<file path="config.mk">
export PLATFORM = asap7
export DESIGN_NAME = compute_gradients_flat
export DESIGN_NICKNAME = d
export VERILOG_FILES = /design/src/rtl/compute_gradients_if.sv /design/src/rtl/compute_gradients.sv /design/src/flat_wrapper.sv
export SDC_FILE = /design/constraint.sdc
export NUM_CORES = 1
export LEC_CHECK = 0
export ABC_AREA = 1
export BUFFER_PORTS_ARGS = -buffer_cell BUFx2_ASAP7_75t_R
export CAP_MARGIN = 10
export CORE_MARGIN = 1
export CORE_UTILIZATION = 38
export CORNER = TC
export CTS_BUF_LIST = BUFx8_ASAP7_75t_R BUFx16f_ASAP7_75t_R
export CTS_CLUSTER_DIAMETER = 40
export DETAILED_ROUTE_END_ITERATION = 8
export PLACE_DENSITY = 0.59
export SLEW_MARGIN = 25
export SYNTH_ARGS = -nofsm -noshare
export SYNTH_HDL_FRONTEND = slang
export SYNTH_SLANG_ARGS = --single-unit
</file>
<file path="constraint.sdc">
# times in ps, capacitances in fF
create_clock -name clk -period 305 [get_ports clk]
set_input_delay 15.25 -clock clk [delete_from_list [all_inputs] [get_ports clk]]
set_output_delay 15.25 -clock clk [all_outputs]
set_load 0.5 [all_outputs]
</file>
<file path="src/rtl/compute_gradients_if.sv">
// Bus between the gradient engine, its blurred-image BRAM and the x/y gradient BRAMs.
// master = gradient engine, slave = memories/controller side.
interface compute_gradients_if #(
  parameter int DIMENSION = 64,
  parameter int BIT_DEPTH = 8
);
  localparam int AW = $clog2(DIMENSION * DIMENSION);

  logic                        start;
  logic [AW-1:0]               img_read_addr;
  logic [BIT_DEPTH-1:0]        img_read;
  logic [AW-1:0]               grad_write_addr;
  logic signed [BIT_DEPTH-1:0] x_grad_out;
  logic signed [BIT_DEPTH-1:0] y_grad_out;
  logic                        grad_wea;
  logic                        busy;
  logic                        gradients_done;

  modport master (
    input  start, img_read,
    output img_read_addr, grad_write_addr, x_grad_out, y_grad_out,
           grad_wea, busy, gradients_done
  );

  modport slave (
    output start, img_read,
    input  img_read_addr, grad_write_addr, x_grad_out, y_grad_out,
           grad_wea, busy, gradients_done
  );
endinterface

</file>
<file path="src/rtl/compute_gradients.sv">
// Central-difference x/y gradients for one pyramid level, raster order, 7 cycles per pixel
// (6 fetch cycles against a 2-cycle-latency BRAM, 1 write cycle).
module compute_gradients #(
  parameter int DIMENSION = 64,
  parameter int BIT_DEPTH = 8
) (
  input  logic                 clk,
  input  logic                 rst_in,
  compute_gradients_if.master  bus
);
  localparam int CW = $clog2(DIMENSION);

  typedef enum logic [1:0] {IDLE, FETCH, WRITE, DONE} state_t;

  state_t                      state;
  logic [CW-1:0]               x, y;
  logic [2:0]                  c;
  logic [BIT_DEPTH-1:0]        left, right, up;

  logic [CW-1:0]               xl, xr, yu, yd, nx, ny, nxl;
  logic                        last;
  logic [2*CW-1:0]             next_addr;
  logic signed [BIT_DEPTH:0]   dx, dy;

  // Border-clamped neighbours of the current pixel and of the next raster pixel.
  always_comb begin
    xl        = (x == '0) ? '0 : x - CW'(1);
    xr        = (x == '1) ? x  : x + CW'(1);
    yu        = (y == '0) ? '0 : y - CW'(1);
    yd        = (y == '1) ? y  : y + CW'(1);
    nx        = x + CW'(1);
    ny        = (x == '1) ? y + CW'(1) : y;
    nxl       = (nx == '0) ? '0 : nx - CW'(1);
    last      = (x == '1) && (y == '1);
    case (c)
      3'd0:    next_addr = {y, xr};
      3'd1:    next_addr = {yu, x};
      default: next_addr = {yd, x};
    endcase
  end

  // The down sample is used straight off the read port in its capture cycle,
  // so both gradients are registered on the same edge that ends the fetch.
  assign dx = $signed({1'b0, right})        - $signed({1'b0, left});
  assign dy = $signed({1'b0, bus.img_read}) - $signed({1'b0, up});

  always_ff @(posedge clk or posedge rst_in) begin
    if (rst_in) begin
      state               <= IDLE;
      x                   <= '0;
      y                   <= '0;
      c                   <= '0;
      left                <= '0;
      right               <= '0;
      up                  <= '0;
      bus.img_read_addr   <= '0;
      bus.grad_write_addr <= '0;
      bus.x_grad_out      <= '0;
      bus.y_grad_out      <= '0;
      bus.grad_wea        <= 1'b0;
      bus.busy            <= 1'b0;
      bus.gradients_done  <= 1'b0;
    end else begin
      bus.grad_wea       <= 1'b0;
      bus.gradients_done <= 1'b0;
      case (state)
        IDLE: begin
          if (bus.start) begin
            state             <= FETCH;
            x                 <= '0;
            y                 <= '0;
            c                 <= '0;
            bus.img_read_addr <= '0;
            bus.busy          <= 1'b1;
          end
        end
        FETCH: begin
          c <= c + 3'd1;
          if (c < 3'd3) bus.img_read_addr <= next_addr;
          case (c)
            3'd2: left  <= bus.img_read;
            3'd3: right <= bus.img_read;
            3'd4: up    <= bus.img_read;
            3'd5: begin
              bus.x_grad_out      <= BIT_DEPTH'(dx >>> 1);
              bus.y_grad_out      <= BIT_DEPTH'(dy >>> 1);
              bus.grad_write_addr <= {y, x};
              bus.grad_wea        <= 1'b1;
              state               <= WRITE;
            end
            default: ;
          endcase
        end
        WRITE: begin
          c <= '0;
          if (last) begin
            state              <= DONE;
            bus.gradients_done <= 1'b1;
          end else begin
            x                 <= nx;
            y                 <= ny;
            bus.img_read_addr <= {ny, nxl};
            state             <= FETCH;
          end
        end
        DONE: begin
          state    <= IDLE;
          bus.busy <= 1'b0;
        end
        default: state <= IDLE;
      endcase
    end
  end
endmodule

</file>
<file path="src/flat_wrapper.sv">
// flat-port wrapper written by rule: the top's interface ports become plain ports
module compute_gradients_flat 
#(
  parameter int DIMENSION = 64,
  parameter int BIT_DEPTH = 8
)
  (clk, rst_in, bus_start, bus_img_read, bus_img_read_addr, bus_grad_write_addr, bus_x_grad_out, bus_y_grad_out, bus_grad_wea, bus_busy, bus_gradients_done);
  compute_gradients_if #(.DIMENSION(DIMENSION), .BIT_DEPTH(BIT_DEPTH)) bus_i ();
  input  logic clk;
  input  logic rst_in;
  input wire logic [$bits(bus_i.start)-1:0] bus_start;
  input wire logic [$bits(bus_i.img_read)-1:0] bus_img_read;
  output wire logic [$bits(bus_i.img_read_addr)-1:0] bus_img_read_addr;
  output wire logic [$bits(bus_i.grad_write_addr)-1:0] bus_grad_write_addr;
  output wire logic [$bits(bus_i.x_grad_out)-1:0] bus_x_grad_out;
  output wire logic [$bits(bus_i.y_grad_out)-1:0] bus_y_grad_out;
  output wire logic [$bits(bus_i.grad_wea)-1:0] bus_grad_wea;
  output wire logic [$bits(bus_i.busy)-1:0] bus_busy;
  output wire logic [$bits(bus_i.gradients_done)-1:0] bus_gradients_done;
  assign bus_i.start = bus_start;
  assign bus_i.img_read = bus_img_read;
  assign bus_img_read_addr = bus_i.img_read_addr;
  assign bus_grad_write_addr = bus_i.grad_write_addr;
  assign bus_x_grad_out = bus_i.x_grad_out;
  assign bus_y_grad_out = bus_i.y_grad_out;
  assign bus_grad_wea = bus_i.grad_wea;
  assign bus_busy = bus_i.busy;
  assign bus_gradients_done = bus_i.gradients_done;
  compute_gradients #(.DIMENSION(DIMENSION), .BIT_DEPTH(BIT_DEPTH)) u_core (.clk(clk), .rst_in(rst_in), .bus(bus_i));
endmodule
</file>
Word-level counts from Yosys, hierarchy flattened
Cells that the tools add are included.

Flip-flop bits (word level): 84. Bits of input ports: 11. Output and inout bits: 43. Word-level logic and storage cells: 80.

$add $sub $neg: 7. Magnitude comparators: 1. Equal/unequal tests: 14. Mux-type cells: 27. Reductions and logical operators: 17.

Operators with widths (number): 6-bit two-way mux (8); 12-bit two-way mux (3); 12-bit case mux with 3 select lines (1); 12-bit case mux with 2 select lines (1); 6-bit case mux with 2 select lines (2); 8-bit by 8-bit subtractor with 9-bit output (2); 2-bit AND reduction (7); 6-bit by 1-bit adder with 6-bit output (second input constant) (2); 6-bit == test (second input constant) (2); 6-bit logical NOT (2); 6-bit by 1-bit subtractor with 6-bit output (second input constant) (2); 3-bit case mux with 3 select lines (1); 2-bit case mux with 4 select lines (1); 3-bit by 2-bit == test with 1-bit output (second input constant) (2); 3-bit == test (second input constant) (2); 2-bit two-way mux (3); 2-bit inequality test (second input constant) (3); 1-bit two-way mux (5); 2-bit == test (second input constant) (2); 4-bit AND reduction (1); 2-bit nonzero test (2); 3-bit by 1-bit adder with 3-bit output (second input constant) (1); 3-bit by 1-bit == test with 1-bit output (second input constant) (1); 3-bit logical NOT (1); other kinds (9) (9).

Depth between registers and ports, before layout
Gate-level depths: netlist (run 1).

Word-level depth: 5. Depth in mapped cells: 12. Gate-level depth less buffers: 12.

Least setup slack after synthesis (run 1)
Ideal clock, no wire load.

Path type: reg2reg. From: register u_core.state[0]. To: register, netlist name u_core.bus.img_read_addr[11]. Data arrival time: 284.5 ps. Data required time: 278.1 ps. Slack: -6.4 ps. Cell stages (with the launch flop): 9. Buffers on the path: 1. Clock period less this slack: 311.4 ps. Cells stage by stage: DFFASRHQNx1 -> INVx1 -> NOR2x1 -> NAND2x2 -> NOR2x2 -> NOR2x2 -> BUFx12f -> OAI21x1 -> OAI21x1.

Word-level cells in the longest chain between the ends: 3.

Ends and longest elaborated chain: from (decl) (RTL line compute_gradients.sv:15) `state_t state;`; from (signal assigned) (RTL line compute_gradients.sv:49) `state <= IDLE;`; from (signal assigned) (RTL line compute_gradients.sv:69) `state <= FETCH;`; from (signal assigned) (RTL line compute_gradients.sv:89) `state <= WRITE;`; 2-bit by 1-bit == test with 1-bit output (tied with other cells) (RTL line compute_gradients.sv:66) `case (state)`; 2-bit by 1-bit inequality test with 1-bit output (no line) (tied with other cells); 4-bit AND reduction (no line).

Parallel ways exist; a longest one is shown, timed or not. A chain may end at the register's enable or synchronous reset.

Worst setup path after layout (run 1)
From: register u_core.right[1]. To: register, netlist name u_core.bus.x_grad_out[7].

Word-level cells in the longest chain between the ends: 1.

Ends and longest elaborated chain: from (decl) (RTL line compute_gradients.sv:18) `logic [BIT_DEPTH-1:0] left, right, up;`; from (signal assigned) (RTL line compute_gradients.sv:82) `3'd3: right <= bus.img_read;`; 8-bit by 8-bit subtractor with 9-bit output (RTL line compute_gradients.sv:44) `assign dx = $signed({1'b0, right}) - $signed({1'b0, left});`.

No other way between the ends.

==> results of run 1 <==
==> cells in the mapped netlist (all sizes together), types with 6 or more instances <==
master / count / area, um^2
DFFASRHQN: 84 / 31.8
AND3: 12 / 1.05
NOR2: 87 / 8.08
AO21: 73 / 6.39
XNOR2: 6 / 0.962
AOI21: 20 / 2.33
AND2: 19 / 1.66
INV: 95 / 4.18
OAI21: 25 / 2.92
OA21: 14 / 1.43
BUF: 18 / 1.52
XOR2: 19 / 3.05
NAND2: 45 / 3.99
==> worst max-delay path by stage <==
stage | startpoint | endpoint | slack [ps] | depth (start not counted)
final | u_core.right[1] | u_core.bus.x_grad_out[7] | 13 | 11
after global placement | u_core.left[0] | u_core.bus.x_grad_out[7] | 8 | 12
after detailed placement | u_core.x[1] | u_core.bus.img_read_addr[9] | 3 | 9
after global routing | u_core.right[1] | u_core.bus.x_grad_out[7] | 0.3 | 11
after CTS | u_core.x[1] | u_core.bus.img_read_addr[9] | 6 | 9
after floorplan | u_core.x[0] | u_core.bus.img_read_addr[11] | -0.6 | 9
==> sequential cells by signal (all words and copies together) (netlist names), 6 cells and up <==
name                        count
u_core.up                       8
u_core.right                    8
u_core.bus.grad_write_addr     12
u_core.bus.img_read_addr       12
u_core.bus.x_grad_out           8
u_core.y                        6
u_core.left                     8
u_core.x                        6
u_core.bus.y_grad_out           8
==> critical path, delay by kind of cell, from the launching register on <==
family	cells	cell delay, ps
adders and majority gates	1	22
DFF	1	77
AOI/OAI and AO/OA	5	92
buffers and inverters	2	33
and+or+nand+nor	3	60
==> metrics by stage <==
step           area [um^2]  power [mW]
6_report              87.4        1.68
5_1_grt               87.4        1.76
4_1_cts               87.1        1.68
3_5_place_dp          84.2        1.45
3_3_place_gp          84.2        1.44
2_1_floorplan         76.8        1.30
==> report_power, final <==
part | internal (mW) | switching, mW | total [mW]
clock network | 0.117 | 0.116 | 0.233
logic | 0.434 | 0.500 | 0.934
registers | 0.417 | 0.0909 | 0.508
==> area by class of cell <==
cell class,instances,share of cell area
Clock buffer,10,0.0200
Clock inverter,5,0.00400
Inverter,95,0.0481
Multi-Input combinational cell,345,0.407
Sequential cell,84,0.364
Tap cell,102,0.0340
Tie cell,84,0.0420
Timing Repair Buffer,89,0.0804
==> routing by layer <==
layer	share of wire	vias up
M7	0	-
M6	0	0
M5	0.035	0
M4	0.066	42
M3	0.46	165
M2	0.43	2693
M1	-	1931
==> timing repair <==
action,4_1_cts,5_1_grt
endpoints found under the hold margin,40,0
hold buffers,11,0
setup buffers,0,3
setup endpoints to repair,0,8
==> cell families (layout without fill, tap and decap cells) <==
group	count (synthesis)	count (layout)	synth area share
flip-flops	84	84	0.436
AND/OR/NAND/NOR	173	173	0.221
other	1	84	0.000598
XOR/XNOR	25	25	0.0549
buffers and inverters	113	199	0.0780
AO/OA/AOI/OAI	142	142	0.198
adder cells (fa/ha/maj)	5	5	0.0120
==> run metrics, run 1 <==
Seq cells post-synth=84; crit-path cells=NAND2x1 -> NAND2x1 -> AOI21x1 -> INVx1 -> FAx1 -> INVx1 -> NOR2x1 -> OAI22x1 -> OA21x2 -> OAI21x1 -> OAI21x1; GRT busiest layer=M2; drt pass-1 iters=2; Fin. Hold Viols=0; Worst R2R Setup Slack=13 ps; clk sinks=84; placed cell count=785; Worst-path clk slew=17 ps; H-tree depth=3; multi-input gate area in the final layout=35.6 um^2; IR drop worst, VDD=0.00462 V; Root Driver=BUFx8; worst hold margin=4.20 ps; final core occ=0.459; hold path start=bus_img_read[0]; kind of critical path=reg -> reg; hold path cells=3; Worst Clk Skew=3.83 ps; DP HPWL=1030 um; WL final=1350 um; Worst Hold Path EP=u_core.up[0]; reg-to-reg endpoint=u_core.bus.x_grad_out[7]; M4 Use GR=0.0170; M3 Track Usage GR=0.133; commonest non-fill, non-tap cell in the layout=INVx1; Final Setup Violations=0; Top FF cell, synth=DFFASRHQNx1; Worst Max-Slew Pin Slew=105 ps; CP Data Required Time=352 ps; DIE WIDTH=15.9 um; Worst Setup End Kind=flop; max incr delay on CP=77 ps; post-layout min period=292 ps; ys async rst share=1.00; DP Worst Slack=3.36 ps; Rows=51; Fmax=3.42 GHz; fin worst setup slack=12.9 ps; GR Layer Usage M2=0.168; Cell Pwr Density=19,200 nW/um^2; Mapped Cells=543; Tightest Hold Check Type=in -> reg; post-synthesis instance area=73.1 um^2; IO Count=54; nets=722; Tcrit/Tclk final=0.958; unrepaired setup endpoints after global routing=no; Pleak=61.0 nW; CP max stage cell=DFFASRHQNx1; # Max-Cap Violations=0; Inserted Clock Buffers=9; Filler cells=1,018; Vias/cell=5.93; WL M3=628 um; status=completed; worst-skew pair later-pin latency=55 ps; GRT Residual Overflow=0; core area=190 um^2; TritonCTS clock tree=built; GP Congestion=0.569; Setup TNS Final=0 ps; pin count of the biggest net entering global routing=70; DR WL M4=89 um; DIE HEIGHT=15.9 um; DRC viols=0; Non-Filler Instances=814; Yosys cell types=30; Yosys warnings=1; Routed Antenna Nets=0; wl on M2=585 um; via count=4,831; Tot GR Track Use=0.0695; CP max FO=4; R2R cell count=11; vias in the first global route=4,638; sequential-to-total area share from yosys stat=0.436; Worst setup SP type=flop; share of cells above drive strength 1=0.253; first-pass GRT wire length=2240 um; Antenna Cells=0; P&R area growth vs syn=19.5%; Synth Area per Inst=0.135 um^2; DR WL/cell=1.66 um; Slew Limit Fails=0; CTS resizes=0; worst path arrival time=340 ps; commonest non-fill, non-tap cells in the layout=94 x INVx1, 84 x DFFASRHQNx1, 84 x TIEHIx1, 78 x NOR2x1, 73 x AO21x1; count of port buffers added during placement=53; die area=252 um^2; clock buffer depth=2; Detailed Route Iter0 Violations=97; Starting Density=0.384; Worst R2R Start=u_core.right[1]; Slew HR=0.672; Storage cell area=31.8 um^2
(Power assumes the default switching activity.)
==> run 2: changes to the inputs <==
Settings changed: MAX_ROUTING_LAYER from default to M5.
==> run 2 against run 1 <==
Wire length is 0.37% higher. Final cell count rose by 0.12%. Flip-flop and latch count did not move. Global-route usage rose by 2.1 points. Register-to-register slack about the same. Clock power grew 9.0%. Via count shrank 0.35%. First-iteration DRC count grew 20%. Critical endpoint unchanged.
==> run metrics, run 2 (synthesized netlist as in run 1, its figures left out) <==
Cell Pwr Density=19,400 nW/um^2 (+1.1%); Non-Filler Instances=815 (+0.12%); Antenna Cells=0 (unchanged); wl on M2=599 um (+2.4%); # Max-Cap Violations=0 (unchanged); placed cell count=785 (unchanged); clk sinks=84 (unchanged); Flop pwr share=0.299 (-0.004); final core occ=0.461 (+0.00161); IR drop worst, VDD=0.00462 V (about the same); Tot GR Track Use=0.0902 (+0.0208); DIE WIDTH=15.9 um (unchanged); Worst setup SP type=flop; pin count of the biggest net entering global routing=70 (unchanged); clock buffer depth=2 (unchanged); Worst Max-Slew Pin Slew=102 ps (-3.16 ps); share of cells above drive strength 1=0.254 (+0.00105); Slew Limit Fails=0 (unchanged); commonest non-fill, non-tap cells in the layout=94 x INVx1, 84 x DFFASRHQNx1, 84 x TIEHIx1, 78 x NOR2x1, 73 x AO21x1; worst-skew pair later-pin latency=55 ps (about the same); clock share of power=0.150 (+0.011); DP HPWL=1030 um (about the same); post-layout min period=291 ps (-0.969 ps); Slew HR=0.682 (+0.00989); Filler cells=998 (-2.0%); Net Switching=709 uW (+0.39%); DIE HEIGHT=15.9 um (unchanged); die area=252 um^2 (unchanged); Tcrit/Tclk final=0.954 (-0.00318); Pleak=61.4 nW (+0.72%); Routed Antenna Nets=0 (unchanged); Fmax=3.44 GHz (+0.33%); status=completed; top flop regs=u_core.bus.grad_write_addr: 12 flops, u_core.bus.img_read_addr: 12 flops; Rows=51 (unchanged); worst path arrival time=326 ps (-14 ps); core area=190 um^2 (unchanged); Setup TNS Final=0 ps (unchanged); Starting Density=0.384 (unchanged); Inserted Clock Buffers=9 (unchanged); TritonCTS clock tree=built; IO Count=54 (unchanged); DR WL M4=75 um (-16%); DRC viols=0 (unchanged); commonest non-fill, non-tap cell in the layout=INVx1; Worst R2R Setup Slack=14 ps (about the same); GP Congestion=0.622 (+9.2%); Int Power=990 uW (+2.2%); count of port buffers added during placement=53 (unchanged); kind of critical path=reg -> reg; Fin. Hold Viols=0 (unchanged); Worst-path clk slew=17 ps (about the same); Final Setup Violations=0 (unchanged); H-tree depth=3 (unchanged); drt pass-1 iters=3 (+1); area post-placement=84.2 um^2 (unchanged); GRT Residual Overflow=0 (unchanged); DR WL/cell=1.66 um (+0.25%); Root Driver=BUFx8; Worst Setup End Kind=flop; vias in the first global route=4,559 (-1.7%); CP Data Required Time=340 ps (-13 ps); P&R area growth vs syn=20.0%; nets=722 (unchanged); WL final=1360 um (+0.37%); Sw Share=0.417 (-0.00438); Tightest Hold Check Type=in -> reg; Worst Clk Skew=3.87 ps (+0.0321 ps); via count=4,814 (-0.35%); Detailed Route Iter0 Violations=116 (+20%); Logic pwr share=0.552 (-0.005); WL M3=630 um (+0.32%); CP max FO=3 (-1); first-pass GRT wire length=2220 um (-0.94%); Vias/cell=5.91 (-0.47%); final instance area=87.7 um^2 (+0.35%); worst hold margin=4.10 ps (-0.0970 ps)
run 2: cell count changes in the layout (fill, tap and decap cells not counted), sizes merged:
cell,before,now
BUF,99,101
INV,100,99
run 2: per-stage QoR:
stage	power (mW)	worst slack [ps]
6_report	1.70	13.9
3_5_place_dp	1.44	2.35
3_3_place_gp	1.44	8.39
4_1_cts	1.70	3.96
2_1_floorplan	1.30	-0.582
5_1_grt	1.78	-0.824
run 2: layout make-up:
type	count	area, um^2	area share
inverter	95	4.20	0.0479
tie	84	3.67	0.0419
sequential	84	31.8	0.363
tap	102	2.97	0.0339
timing repair buffer	89	7.06	0.0805
multi-input combinational	345	35.6	0.406
clock buffer	12	2.10	0.0239
clock inverter	4	0.277	0.00316
run 2: power by group through the flow:
stage | sequential [mW] | clock [mW] | combinational (mW)
floorplan | 0.513 | 0 | 0.783
global placement | 0.515 | 0 | 0.923
detailed placement | 0.516 | 0 | 0.928
CTS | 0.510 | 0.260 | 0.934
global route | 0.516 | 0.269 | 0.991
finish | 0.508 | 0.254 | 0.937
run 2: path summary, 6_finish.rpt:
path	startpoint	endpoint	depth (start not counted)
setup / recovery	u_core.left[0]	u_core.bus.x_grad_out[7]	12
hold reg to reg	u_core.bus.img_read_addr[11]	u_core.bus.img_read_addr[11]	1
max in group asynchronous	rst_in	u_core.bus.img_read_addr[8]	5
hold / removal	bus_img_read[0]	u_core.up[0]	3
min in group asynchronous	rst_in	u_core.bus.y_grad_out[5]	4
setup reg to reg	u_core.left[0]	u_core.bus.x_grad_out[7]	12
run 2: critical path: stages, from the launching register on:
cell	delay, ps
DFFASRHQNx1	61
INVx1	15
NAND2x1	16
NAND2x1	19
AOI21x1	16
INVx1	15
FAx1	19
INVx1	19
NOR2x1	19
OAI22x1	21
OA21x2	30
OAI21x1	11
OAI21x1	8
run 2: repair_timing:
action                                  4_1_cts  5_1_grt
setup buffers                                 0        3
hold buffers                                 11        0
hold endpoints to repair                     40        0
endpoints found under the setup margin        0       11
resized for setup                             0        1
run 2: metal layers:
metal | share of wire | GRT usage
M2 | 0.44 | 0.171
M3 | 0.46 | 0.130
M4 | 0.055 | 0.0136
M5 | 0.037 | 0.0258
M6 | 0 | -
M7 | 0 | -
==> run 3: changes to the inputs <==
Settings changed: CORE_MARGIN 1 to 0.75, PLACE_DENSITY 0.59 to 0.57.
Clock period 305 ps to 340 ps, I/O delays scaled along.
==> run 3 against run 2 <==
Utilization is 0.57 points lower. Clock power is 18% lower. Register-to-register slack better by 21 ps. Critical endpoint is now u_core.bus.img_read_addr[7]. Largest cell class unchanged. Highest routed layer unchanged.
==> run metrics, run 3 (synthesized netlist as in run 1, its figures left out) <==
Root Driver=BUFx8; P&R area growth vs syn=18.5%; Starting Density=0.384 (unchanged); first-pass GRT wire length=2170 um (-2.0%); Slew Limit Fails=0 (unchanged); drt pass-1 iters=2 (-1); H-tree depth=3 (unchanged); Vias/cell=5.95 (+0.70%); Int Power=862 uW (-13%); CTS resizes=0 (unchanged); max incr delay on CP=74 ps (+13 ps); WL final=1320 um (-2.4%); Worst Setup End Kind=flop; Fmax=3.28 GHz (-4.5%); Flop pwr share=0.306 (+0.007); Rows=51 (unchanged); Filler cells=1,079 (+8.1%); Net Switching=630 uW (-11%); core area=190 um^2 (unchanged); Sw Share=0.422 (+0.00463); # Max-Cap Violations=0 (unchanged); Setup TNS Final=0 ps (unchanged); post-layout min period=305 ps (+13.7 ps); vias in the first global route=4,459 (-2.2%); Worst Clk Skew=3.23 ps (-0.632 ps); IR drop worst, VDD=0.00462 V (-0.10%); CP Data Required Time=376 ps (+36 ps); CTS Hold Buffers Added=10 (-1); clock buffer depth=2 (unchanged); kind of critical path=reg -> reg; DR WL M4=76 um (+1.3%); final core occ=0.455 (-0.00574); Tot GR Track Use=0.0947 (+0.00446); Inserted Clock Buffers=9 (unchanged); Logic pwr share=0.554 (+0.002); final instance area=86.6 um^2 (-1.2%); CP most frequent cell=NOR2x2; Detailed Route Iter0 Violations=133 (+15%); pin count of the biggest net entering global routing=51 (-27%); via count=4,788 (-0.54%); Post-CTS Setup Bufs=0 (unchanged); die area=236 um^2 (-6.2%); DIE WIDTH=15.4 um (-3.2%); status=completed; crit-path cells=NOR2x2 -> NAND3x2 -> NOR2x2 -> NAND2x2 -> NOR2x2 -> NOR2x2 -> BUFx3 -> NOR2x1 -> AOI21x1; Fin. Hold Viols=0 (unchanged); TritonCTS clock tree=built; clk sinks=84 (unchanged); Storage cell area=31.8 um^2 (unchanged); Tightest Hold Check Type=in -> reg; Tcrit/Tclk final=0.896 (-0.0581); Cell Pwr Density=17,200 nW/um^2 (-11%); DR WL/cell=1.64 um (-1.2%); Antenna Cells=0 (unchanged); clock share of power=0.140 (-0.010); count of port buffers added during placement=53 (unchanged); DRC viols=0 (unchanged); share of cells above drive strength 1=0.243 (-0.0106); Routed Antenna Nets=0 (unchanged); worst-skew pair later-pin latency=54 ps (about the same); Final Total Pwr=1.49 mW (-12%); Worst Max-Slew Pin Slew=172 ps (+70.5 ps); nets=713 (-1.2%); CP max FO=8 (+5); WL M3=608 um (-3.5%); top flop regs=u_core.bus.grad_write_addr: 12 flops, u_core.bus.img_read_addr: 12 flops; wl on M2=596 um (-0.50%); DP HPWL=987 um (-4.2%); Slew HR=0.462 (-0.220); GRT Residual Overflow=0 (unchanged); commonest non-fill, non-tap cells in the layout=93 x INVx1, 84 x DFFASRHQNx1, 84 x TIEHIx1, 79 x NOR2x1, 73 x AO21x1; IO Count=54 (unchanged); DIE HEIGHT=15.4 um (-3.2%); Worst-path clk slew=17 ps (about the same); Pleak=59.7 nW (-2.8%); area post-placement=83.8 um^2 (-0.52%); CP max stage cell=DFFASRHQNx1; GP Congestion=0.600 (-3.6%); Worst setup SP type=flop; commonest non-fill, non-tap cell in the layout=INVx1; Final Setup Violations=0 (unchanged); unrepaired setup endpoints after global routing=no; worst path arrival time=341 ps (+15 ps); multi-input gate area in the final layout=35.5 um^2 (-0.16%)
run 3: cell type report:
| class | instances | share of cell area |
|---|---|---|
| repair buffers | 80 | 0.0729 |
| inverters | 95 | 0.0485 |
| multi-input cells | 345 | 0.410 |
| clock inverters | 5 | 0.00387 |
| tie cells | 84 | 0.0424 |
| clock buffers | 10 | 0.0202 |
| well taps | 102 | 0.0343 |
| flip-flops and latches | 84 | 0.368 |
run 3: final timing paths:
check                                              from                             to  slack [ps]  depth (start not counted)
max                                         u_core.x[1]    u_core.bus.img_read_addr[7]          35                          9
min                                     bus_img_read[0]                   u_core.up[0]           5                          3
max reg2reg                                 u_core.x[1]    u_core.bus.img_read_addr[7]          35                          9
min reg2reg                u_core.bus.img_read_addr[11]   u_core.bus.img_read_addr[11]          56                          1
max in group asynchronous                        rst_in  u_core.bus.grad_write_addr[6]         207                          4
min in group asynchronous                        rst_in       u_core.bus.x_grad_out[6]           7                          3
run 3: metal layers:
layer | part of all wire | vias up | GRT usage
M2 | 0.45 | 2660 | 0.182
M1 | - | 1913 | -
M5 | 0.031 | 0 | 0.0267
M4 | 0.057 | 40 | 0.0120
M6 | 0 | 0 | -
M3 | 0.46 | 175 | 0.137
M7 | 0 | - | -
run 3: critical path: cells and delay by family, from the launching register on:
family,cells,cell delay [ps]
simple gates,7,158
flops,1,74
buf+inv,1,35
compound gates,1,14
run 3: through the flow:
step / instances / setup slack, ps / hold WS, ps
after global placement: 780 / 42.4 / 48.2
after detailed placement: 780 / 33.6 / 48.2
after CTS: 805 / 34.8 / 3.22
final: 805 / 35.2 / 5.44
after floorplan: 626 / 28.6 / 24.9
after global routing: 805 / 23.7 / 3.15
run 3: power by group through the flow:
stage	Combinational (mW)	Sequential [mW]	Clock [mW]
finish	0.827	0.457	0.209
global placement	0.824	0.462	0
global route	0.876	0.464	0.223
CTS	0.835	0.457	0.214
floorplan	0.702	0.460	0
detailed placement	0.831	0.463	0
